--- src/rtl/bus_term.sv ---
// bus_term: 68020-side bus terminator that turns a synchronised 68000 DTACK into DSACK1.
// Optional watchdog timeout (WAIT -> ERR, BERR) is built when BUS_TERM_TIMEOUT_EN is defined.
module bus_term #(
  parameter int unsigned TIMEOUT = 200
) (
  input  logic CLKCPU,
  input  logic RESET,
  input  logic AS20,
  input  logic DTACK_DLY,
  output logic DSACK1,
  output logic BERR,
  output logic BUSY
);

  if (TIMEOUT < 4 || TIMEOUT > 255) begin : g_timeout_range
    $error("bus_term: TIMEOUT must lie in 4..255");
  end

  typedef enum logic [2:0] {
    StIdle    = 3'd0,
    StWait    = 3'd1,
    StAck     = 3'd2,
`ifdef BUS_TERM_TIMEOUT_EN
    StErr     = 3'd3,
`endif
    StRecover = 3'd4
  } state_e;

  state_e state_q, state_d;

  // Two-flop synchroniser for the asynchronous upstream DTACK.
  logic dt_meta_q;
  logic dt_s_q;

  logic dsack1_q;
  logic busy_q;

`ifdef BUS_TERM_TIMEOUT_EN
  localparam logic [7:0] TimeoutCnt = 8'(TIMEOUT);

  logic [7:0] cnt_q, cnt_d;
  logic       berr_q;
`endif

  always_comb begin
    state_d = state_q;
`ifdef BUS_TERM_TIMEOUT_EN
    cnt_d   = cnt_q;
`endif
    case (state_q)
      StIdle: begin
        if (!AS20) begin
          state_d = StWait;
`ifdef BUS_TERM_TIMEOUT_EN
          cnt_d   = 8'd0;
`endif
        end
      end
      StWait: begin
        // Abort wins, then termination, then timeout, so a late DTACK beats BERR.
        if (AS20) begin
          state_d = StIdle;
        end else if (!dt_s_q) begin
          state_d = StAck;
`ifdef BUS_TERM_TIMEOUT_EN
        end else if (cnt_q == TimeoutCnt) begin
          state_d = StErr;
        end else if (cnt_q != 8'hff) begin
          cnt_d = cnt_q + 8'd1;
`endif
        end
      end
      StAck: begin
        if (AS20) begin
          state_d = StRecover;
        end
      end
`ifdef BUS_TERM_TIMEOUT_EN
      StErr: begin
        if (AS20) begin
          state_d = StRecover;
        end
      end
`endif
      StRecover: begin
        // Wait for the stale DTACK to clear; a strobe already pending starts a new cycle.
        if (dt_s_q) begin
          state_d = AS20 ? StIdle : StWait;
`ifdef BUS_TERM_TIMEOUT_EN
          cnt_d   = 8'd0;
`endif
        end
      end
      default: begin
        state_d = StIdle;
      end
    endcase
  end

  always_ff @(posedge CLKCPU) begin
    if (!RESET) begin
      state_q   <= StIdle;
      dt_meta_q <= 1'b1;
      dt_s_q    <= 1'b1;
      dsack1_q  <= 1'b1;
      busy_q    <= 1'b0;
    end else begin
      state_q   <= state_d;
      dt_meta_q <= DTACK_DLY;
      dt_s_q    <= dt_meta_q;
      dsack1_q  <= (state_d != StAck);
      busy_q    <= (state_d != StIdle);
    end
  end

`ifdef BUS_TERM_TIMEOUT_EN
  always_ff @(posedge CLKCPU) begin
    if (!RESET) begin
      cnt_q  <= 8'd0;
      berr_q <= 1'b1;
    end else begin
      cnt_q  <= cnt_d;
      berr_q <= (state_d != StErr);
    end
  end

  assign BERR = berr_q;
`else
  assign BERR = 1'b1;
`endif

  assign DSACK1 = dsack1_q;
  assign BUSY   = busy_q;

endmodule

--- config.mk ---
export PLATFORM = asap7
export DESIGN_NAME = bus_term
export DESIGN_NICKNAME = d
export VERILOG_FILES = /design/src/rtl/bus_term.sv
export SDC_FILE = /design/constraint.sdc
export NUM_CORES = 1
export LEC_CHECK = 0
export BUFFER_PORTS_ARGS = -buffer_cell BUFx2_ASAP7_75t_R
export CAP_MARGIN = 0
export CORE_AREA = 1 1 5.1 5.3
export CORNER = TC
export DETAILED_ROUTE_END_ITERATION = 12
export DIE_AREA = 0 0 6.1 6.3
export PLACE_DENSITY = 0.49
export SETUP_SLACK_MARGIN = 50.0
export SYNTH_ARGS = -nofsm -noshare
export SYNTH_HDL_FRONTEND = slang
export SYNTH_SLANG_ARGS = --single-unit
--- constraint.sdc ---
# times in ps, capacitances in fF
create_clock -name CLKCPU -period 175 [get_ports CLKCPU]
set_input_delay 17.5 -clock CLKCPU [delete_from_list [all_inputs] [get_ports CLKCPU]]
set_output_delay 17.5 -clock CLKCPU [all_outputs]
set_load 2 [all_outputs]
* After elaboration in Yosys (flattened, before gate mapping) *
Cells that the tools add are included.

word-level totals
  flip-flop bits (word level) = 7
  input bits = 4
  output and inout port bits = 3

operators by class
  mux-type cells = 7
  equal/unequal tests = 4
  reduce and logical (&&, ||, !) cells = 2

operator list
  kind                  count
  $mux W3               5
  $pmux W3 S4           1
  $eq A3 B1 Y1 const B  1
  $eq A3 B2 Y1 const B  1
  $eq A3 B3 Y1 const B  1
  $logic_not A3 Y1      1
  $ne A3 B2 Y1 const B  1
  $reduce_bool A3 Y1    1
  $mux W1               1

* Logic depth before layout (Yosys ltp) *
Gate-level depths: netlist of run 1.

  depth in word-level cells = 4
  depth in mapped cells = 4

* Worst setup path before layout of run 1 *
No wires, ideal clock.

  kind = reg2reg
  from = register state_q[1]
  to = register busy_q (netlist: BUSY)
  path buffers = 0
  slack = 19.4 ps
  period minus slack after synthesis = 155.6 ps
  stages on the path, launching flop included = 5
  data arrival time = 135.1 ps
  required time = 154.6 ps
  cell sequence = DFFHQNx1 -> INVx2 -> AND2x2 -> AO21x1 -> AO32x1

on the way
  cells in the longest elaborated chain, start to end = 4
  elaborated cells on any way between the ends = 11
  those cells by class = eq/ne: 3; mux: 6; reduce/logical: 2

ends and longest elaborated chain
  what                      line  text
  start: declaration        29    state_e state_q, state_d;
  start signal: assignment  102   state_q <= StIdle;
  start signal: assignment  108   state_q <= state_d;
  $mux W3                   63    end else if (!dt_s_q) begin
  $mux W3                   61    if (AS20) begin
  $pmux W3 S4 *             50    case (state_q)
  $reduce_bool A3 Y1 *      112   busy_q <= (state_d != StIdle);
  end signal: assignment    112
  end: declaration          36    logic busy_q;

Every way passes the cells marked *; elsewhere a longest branch is shown, timed or not.
A chain may end at the register's enable or synchronous reset.

* Worst setup path after layout of run 1 *
  from = register state_q[1]
  to = register state_q[2]

on the way
  cells in the longest elaborated chain, start to end = 2
  elaborated cells on any way between the ends = 5
  those cells by class = eq/ne: 3; mux: 1; reduce/logical: 1

ends and longest elaborated chain
  what                                  line
  $eq A3 B3 Y1 (tied with other cells)  50
  $pmux W3 S4 *                         50

Marks and branches as above.

==> flow_summary.yaml, run 1 <==
outcome:
  outcome: "complete, no violations"
finish:
  area_growth_pct: 47.47
  design_area_um2: 5.934
  antenna_cells: 0
  post-route-util_pct: 36.18
  fill_cells: 96
  drive_gt1_share_pct: 45.65
  final_nets: 51
critical_path:
  critPathLaunchType: "register"
  crit_chain: "BUFx3, AND3x1, OA211x2"
  startpoint: "state_q[1]"
  worst_ep_required_time_ps: 201
  critical_path_class: "register to register"
  worstPathArrival_ps: 174
  cp-end-kind: "register"
  cp_max_fo: 5
  crit_slowest_cell: "DFFHQNx1"
  r2r-start: "state_q[1]"
  cp_top_family: "flip-flops"
  cpPeakStageDelay_ps: 60
  cp_num_buf_inv: 1
clock_tree:
  tritoncts: "built"
  cts_buffers: 3
  cts_buffer_depth: 2
  cts_root_buffer: "BUFx2"
  cts_max_level: 1
  cts_sinks: 7
  clkLatencyLatePin_ps: 37
  clkTransAtPathRegs_ps: 15
detailed_routing:
  first_iter_violations: 4
  drtPass1Iterations: 2
  ant_nets: 0
  wirelength_um: 68
  wl_per_cell_um: 0.8947
  vias_per_cell: 3.842
  drc: 0
  vias: 292
global_routing:
  grt_max_degree: 8
  gr-total-overflow: 0
  grt_use_total_pct: 2.405
  grt_pass1_vias: 284
  grt_pass1_wl_um: 106
logic_synthesis:
  async_reset_ff_share_pct: 0
  post-synth-top-area-cell: "DFFHQNx1"
  synth_fp_nets: 37
  yosysWarnings: 1
  synthAdderAreaFrac_pct: 3.261
  yosysTopAreaCellShare_pct: 50.72
  yosys-top-cells-count: "8 x INVx1, 7 x DFFHQNx1, 5 x AND3x1, 2 x AO21x1, 2 x NAND2x1"
  syn_avg_cell_area_um2: 0.1219
  synthesis.area_um2: 4.024
  synth_cell_type_count: 14
  synth-seq-cells: 7
  synth-compound-area-share_pct: 12.68
  ys_top_cells_by_area: "DFFHQNx1 51%, AND3x1 11%, INVx1 8.7%, AO21x1 4.3%, NAND2x1 4.3%"
  synth_comb_area_leader: "simple AND/OR/NAND/NOR gates"
  synthSimpleGateAreaFrac_pct: 20.29
  synthesis.instances: 33
  synthXorXnorAreaFrac_pct: 0
  synth_top_flop_cell: "DFFHQNx1"
  synth_most_common_cell: "INVx1"
  ys_seq_area_share_pct: 50.72
timing:
  worstMarginPinSlew_ps: 46.03
  max_freq_ghz: 6.760
  finalHoldViolations: 0
  slew_violations: 0
  tns_ps: 0
  min_period_ps: 147.9
  setup_viol: 0
  worst_slack_ps: 27.08
  rsz0062_at_grt: "yes"
  maxSlewHeadroom_pct: 85.62
  skew_ps: 2.008
  post-route-period-util_pct: 84.53
floorplanning:
  coreArea_um2: 16.40
  start_util_pct: 24.53
  die_w_um: 6.100
  die_area_um2: 38.43
  die_y_um: 6.300
  rows: 15
  io_pins: 7
place:
  gp_congestion: 0.4663
  place_ws_ps: 12.42
  place_hpwl_um: 47.80
  placed_cell_area_um2: 5.190
  port_buffers: 5
power_and_ir_drop:
  ir_drop_v: 0.002842
  p_per_area_mw_per_mm2: 16920
  p_leak_nw: 4.815
run:
  cap_violations: 0
worst_hold_path:
  min-delay-start: "AS20"
  hp-class: "primary input to register"
## tightest hold or removal path: stages
cell	delay, ps
BUFx2	15
INVx1	12
AND4x2	20
## area by class of cell
class	count	area (um2)	share of cell area (%)
Inverter	9	0.4228	7.125
Clock buffer	4	0.2916	4.914
Tie cell	1	0.04374	0.7371
Timing Repair Buffer	10	0.8019	13.51
Tap cell	30	0.8748	14.74
Multi-Input combinational cell	15	1.458	24.57
Sequential cell	7	2.041	34.40
## state kept, by name, summed over array words and instances (netlist names)
register,cells
state_q,3
dt_meta_q,1
DSACK1,1
dt_s_q,1
BUSY,1
## path summary, 6_finish.rpt
kind / depth (start not counted) / to / slack (ps)
worst max-delay path: 3 / state_q[2] / 27
worst min-delay path: 3 / state_q[0] / 13
worst max register to register: 3 / state_q[2] / 27
worst min register to register: 1 / dt_s_q / 44
## per-stage QoR
| stage | hold slack, ps | power (mW) | std cells |
|---|---|---|---|
| final | 12.87 | 0.1004 | 76 |
| after global routing | 11.05 | 0.1035 | 76 |
| after floorplan | 12.21 | 0.05669 | 33 |
| after CTS | 11.49 | 0.1005 | 75 |
| after global placement | 38.83 | 0.05918 | 67 |
| after detailed placement | 39.20 | 0.05935 | 67 |
## metal layers
layer / wire length (um) / GRT usage [%] / part of all wire, % / vias up
M3: 33 / 4.638 / 49 / 16
M5: 4 / 2.067 / 5.9 / 0
M7: 0 / 0 / 0 / -
M4: 9 / 2.064 / 13 / 7
M6: 0 / 0 / 0 / 0
M2: 21 / 3.176 / 31 / 141
M1: - / - / - / 128
## report_power, final
part	total (mW)	switching [mW]	internal, mW
logic	0.0103	0.00470	0.00564
registers	0.0498	0.000808	0.0490
clock network	0.0403	0.0173	0.0230
total	0.100	0.0228	0.0776
## cell usage in the layout (no fill, tap or decap), drive strengths merged
master,n
AND2,1
TIEHI,1
AND3,5
DFFHQN,7
OA211,1
AND4,1
NAND2,2
AO21,2
AO32,1
OA21,1
INV,9
BUF,14
MAJ,1
## cell families (layout without fill, tap and decap cells)
logic type / count (synthesis) / in the layout
other: 1 / 1
buffers and inverters: 10 / 23
flip-flops: 7 / 7
adder cells (fa/ha/maj): 1 / 1
AO/OA/AOI/OAI: 5 / 5
AND/OR/NAND/NOR: 9 / 9
## what timing repair did
action	CTS	global route
hold buffers	2	0
pin swaps	4	2
setup buffers	2	1
setup endpoints to repair	7	7
cloned	0	0
resized for setup	2	1
endpoints found under the hold margin	2	0
No activity file was read; power rests on OpenSTA's default activity.
==> inputs of run 2 (changes only) <==
Settings changed: PLACE_DENSITY 0.49 to 0.51.
Clock period 175 ps to 130 ps, I/O delays scaled along.
==> run 2 against run 1 <==
  * The flow now finishes with violations (setup timing)
  * Maximum frequency rose by 1.1%
  * Register-to-register slack worse by 43 ps
  * Clock skew is 0.27 ps lower
  * Total power increased by 34%
  * Non-clock buffer count unchanged
  * Critical endpoint is now BUSY
  * Sequential share of layout area grew 0.17 points
  * Global-route usage decreased by 0.19 points
  * Critical path depth unchanged
  * Sequential power rose by 35%
  * Largest cell class unchanged
==> flow_summary.yaml, run 2 (synthesis results as in run 1) <==
outcome:
  outcome: "finished, violations left"
  violations: "setup timing"
finish:
  layout_commonest_cell: "BUFx2"
  drive_gt1_share_pct: 43.48
  finalNonFillerCells: 76
  final_nets: 51
  top_register: "state_q"
  layout_common_cells: "10 x BUFx2, 8 x INVx1, 7 x DFFHQNx1"
  antenna_cells: 0
  largest_reg_flops: 3
  area_growth_pct: 46.74
  design_area_um2: 5.905
  post-route-util_pct: 36.00
critical_path:
  cp_top_family: "flip-flops"
  cpPeakStageDelay_ps: 64
  cp_max_fo: 5
  cp_num_buf_inv: 0
  critPathLaunchType: "register"
  cp-end-kind: "register"
  crit_chain: "AND2x2, AO21x1, AO32x1"
  worstPathArrival_ps: 180
  critical_path_class: "register to register"
  crit_slowest_cell: "DFFHQNx1"
  worst_ep_required_time_ps: 164
place:
  placed_cell_area_um2: 5.365
  gp_congestion: 0.4623
  place_hpwl_um: 43.60
  place_ws_ps: -20.25
  place_inst: 69
  port_buffers: 5
detailed_routing:
  vias: 286
  drc: 0
  wirelength_um: 56
  ant_nets: 0
  wl_per_cell_um: 0.7368
  drtPass1Iterations: 1
  first_iter_violations: 0
  vias_per_cell: 3.763
floorplanning:
  die_w_um: 6.100
  start_util_pct: 24.53
  die_area_um2: 38.43
  die_y_um: 6.300
  rows: 15
  coreArea_um2: 16.40
  io_pins: 7
timing:
  maxSlewHeadroom_pct: 86.54
  min_period_ps: 146.3
  slew_violations: 0
  finalHoldViolations: 0
  worst_slack_ps: -16.33
  hold_ws_ps: 4.977
  worstMarginPinSlew_ps: 43.07
  setup_viol: 5
  max_freq_ghz: 6.834
  rsz0062_at_grt: "yes"
  post-route-period-util_pct: 112.6
  skew_ps: 1.735
power_and_ir_drop:
  p_leak_nw: 4.739
  ir_drop_v: 0.003768
  p_per_area_mw_per_mm2: 22810
clock_tree:
  clkLatencyLatePin_ps: 37
  cts_max_level: 1
  cts_buffer_depth: 2
  cts_root_buffer: "BUFx2"
  cts_buffers: 3
  clkTransAtPathRegs_ps: 15
  cts_sinks: 7
  tritoncts: "built"
global_routing:
  gr-total-overflow: 0
  grt_max_degree: 8
  grt_use_total_pct: 2.211
  grt_pass1_wl_um: 98
  grt_pass1_vias: 271
worst_hold_path:
  hp-class: "primary input to register"
run:
  cap_violations: 0
-- run 2: through the flow --
stage               TNS, ps  power, mW
CTS                  -70.74     0.1353
finish               -68.13     0.1347
global placement     -94.19    0.08039
detailed placement   -91.43    0.08031
floorplan            -84.22    0.07630
global route         -90.63     0.1383
-- run 2: repair_timing --
action	4_1_cts	5_1_grt
setup buffers	0	0
endpoints found under the setup margin	7	7
hold endpoints to repair	2	0
gates resized for setup	2	0
hold buffers	3	0
pin swaps	3	3
-- run 2: report_power, final --
| part | internal (mW) | switching [mW] |
|---|---|---|
| sequential | 0.0659 | 0.00134 |
| clock | 0.0309 | 0.0235 |
| combinational | 0.00731 | 0.00563 |
| total | 0.104 | 0.0305 |
-- run 2: worst register-to-register path, delay by kind of cell, from the launching register on --
family / cells / stage delay, ps
DFF: 1 / 64
AOI/OAI and AO/OA: 2 / 50
and+or+nand+nor: 1 / 30
-- run 2: final timing paths --
kind | startpoint | endpoint | slack, ps | cells after the start
worst max-delay path | state_q[0] | BUSY | -16 | 3
worst min-delay path | RESET | state_q[0] | 5 | 2
worst max register to register | state_q[0] | BUSY | -16 | 3
worst min register to register | dt_meta_q | dt_s_q | 44 | 1
-- run 2: layout make-up --
type / count / area [um2]
Fill cell: 86 / 10.50
Sequential cell: 7 / 2.041
Multi-Input combinational cell: 15 / 1.458
Tap cell: 30 / 0.8748
Timing Repair Buffer: 10 / 0.7873
Inverter: 9 / 0.4082
Clock buffer: 4 / 0.2916
Tie cell: 1 / 0.04374
-- run 2: routing by layer --
layer	wire, um	GRT usage (%)	share of wire, %	up-vias
M1	-	-	-	128
M2	24	4.188	43	137
M3	21	3.011	38	18
M4	8	2.638	14	3
M5	2	1.523	3.6	0
M6	0	0	0	0
M7	0	0	0	-
==> inputs of run 3 (changes only) <==
==> constraint.sdc (replaced) <==
# times in ps, capacitances in fF
create_clock -name CLKCPU -period 130 [get_ports CLKCPU]
set_input_delay 26 -clock CLKCPU [delete_from_list [all_inputs] [get_ports CLKCPU]]
set_output_delay 26 -clock CLKCPU [all_outputs]
set_load 2 [all_outputs]
==> run 3 against run 2 <==
  * The run still ends with setup timing unresolved
  * Critical path type unchanged
  * Wire length rose by 1.8%
  * Die area did not move
  * Total power fell by 1.0%
  * Design area fell by 2.2%
  * Core utilization fell by 0.80 points
  * Register-to-register slack got worse by 2 ps
  * Sequential cell count did not move
==> flow_summary.yaml, run 3 (synthesis results as in run 1) <==
floorplanning:
  die_y_um: 6.300
  start_util_pct: 24.53
  rows: 15
  die_area_um2: 38.43
  coreArea_um2: 16.40
  die_w_um: 6.100
  io_pins: 7
clock_tree:
  cts_sinks: 7
  clkTransAtPathRegs_ps: 15
  ctsHoldBuffers: 0
  cts_buffer_depth: 2
  cts_max_level: 1
  cts_buffers: 3
  tritoncts: "built"
  clkLatencyLatePin_ps: 37
  cts_root_buffer: "BUFx2"
timing:
  max_freq_ghz: 6.753
  post-route-period-util_pct: 113.9
  hold_ws_ps: 6.721
  skew_ps: 1.663
  worstMarginPinSlew_ps: 43.60
  tns_ps: -92.59
  min_period_ps: 148.1
  worst_slack_ps: -18.08
  finalHoldViolations: 0
  rsz0062_at_grt: "yes"
  setup_viol: 7
  maxSlewHeadroom_pct: 86.38
  slew_violations: 0
detailed_routing:
  wl_m2_um: 22
  wirelength_um: 57
  wl_per_cell_um: 0.7703
  drtPass1Iterations: 2
  wl_m4_um: 8
  dr_wl_m3_um: 23
  vias_per_cell: 3.946
  first_iter_violations: 5
  drc: 0
  vias: 292
  ant_nets: 0
finish:
  top_register: "state_q"
  antenna_cells: 0
  final_nets: 49
  fill_cells: 88
  layout_common_cells: "8 x INVx1, 7 x DFFHQNx1, 7 x BUFx2"
  largest_reg_flops: 3
  finalNonFillerCells: 74
  multi_input_area_um2: 1.458
  ff_latch_area_um2: 2.041
  design_area_um2: 5.774
  drive_gt1_share_pct: 40.91
  layout_commonest_cell: "INVx1"
  area_growth_pct: 43.48
power_and_ir_drop:
  p_total_uw: 133.3
  seqPwrFrac_pct: 50.5
  power.switching_uw: 29.66
  pwr-share-clk_pct: 40.4
  swShare_pct: 22.25
  pwr-share-comb_pct: 9.1
  ir_drop_v: 0.004853
  p_per_area_mw_per_mm2: 23090
  p_leak_nw: 4.619
  p_int_uw: 103.6
outcome:
  outcome: "finished, violations left"
  violations: "setup timing"
critical_path:
  worstPathArrival_ps: 182
  critical_path_class: "register to register"
  cp-end-kind: "register"
  cp_max_fo: 5
  worst_ep_required_time_ps: 164
  rrSetupSlack_ps: -18
  critPathLaunchType: "register"
global_routing:
  grt_pass1_wl_um: 108
  gr-total-overflow: 0
  grt_use_total_pct: 2.385
  grt_pass1_vias: 288
  grt_max_degree: 7
worst_hold_path:
  hp-class: "primary input to register"
run:
  cap_violations: 0
place:
  gp_congestion: 0.4694
  placed_cell_area_um2: 5.453
  place_inst: 70
  port_buffers: 5
-- run 3: final timing paths --
path | startpoint | end | cells after the start
worst max-delay path | state_q[0] | BUSY | 3
worst min-delay path | DTACK_DLY | dt_meta_q | 3
worst max register to register | state_q[0] | BUSY | 3
worst min register to register | dt_meta_q | dt_s_q | 1
-- run 3: per-stage QoR --
stage | worst slack (ps) | utilization (%)
2_1_floorplan | -24.98 | -
3_3_place_gp | -21.79 | 33.24
3_5_place_dp | -22.06 | 33.24
4_1_cts | -16.90 | 35.20
5_1_grt | -23.06 | 35.20
6_report | -18.08 | 35.20
-- run 3: power by group through the flow --
stage | registers (mW) | logic [mW] | clock network (mW)
after floorplan | 0.0693 | 0.00702 | 0
after global placement | 0.0692 | 0.0119 | 0
after detailed placement | 0.0692 | 0.0118 | 0
after CTS | 0.0673 | 0.0122 | 0.0546
after global routing | 0.0674 | 0.0130 | 0.0567
final | 0.0673 | 0.0122 | 0.0538
-- run 3: final cells by class --
| type | instances | share of cell area [%] |
|---|---|---|
| inverters | 9 | 7.071 |
| repair buffers | 8 | 11.36 |
| clock buffers | 4 | 5.051 |
| well taps | 30 | 15.15 |
| flip-flops and latches | 7 | 35.35 |
| multi-input cells | 15 | 25.25 |
| tie cells | 1 | 0.7576 |
-- run 3: worst max-delay path, stage by stage (launching register included) --
cell,delay [ps]
DFFHQNx1,64
AND2x2,31
AO21x1,21
AO32x1,28
-- run 3: timing repair --
action                                  in CTS  in global routing
endpoints found under the hold margin        0                  0
pin swaps                                    5                  3
gates resized for setup                      2                  0
endpoints found under the setup margin       7                  7
setup buffers                                0                  0
-- run 3: metal layers --
| layer | track usage [%] | share of wire, % |
|---|---|---|
| M2 | 4.606 | 39 |
| M3 | 3.336 | 40 |
| M4 | 2.408 | 14 |
| M5 | 1.850 | 5.3 |
| M6 | 0 | 0 |
| M7 | 0 | 0 |
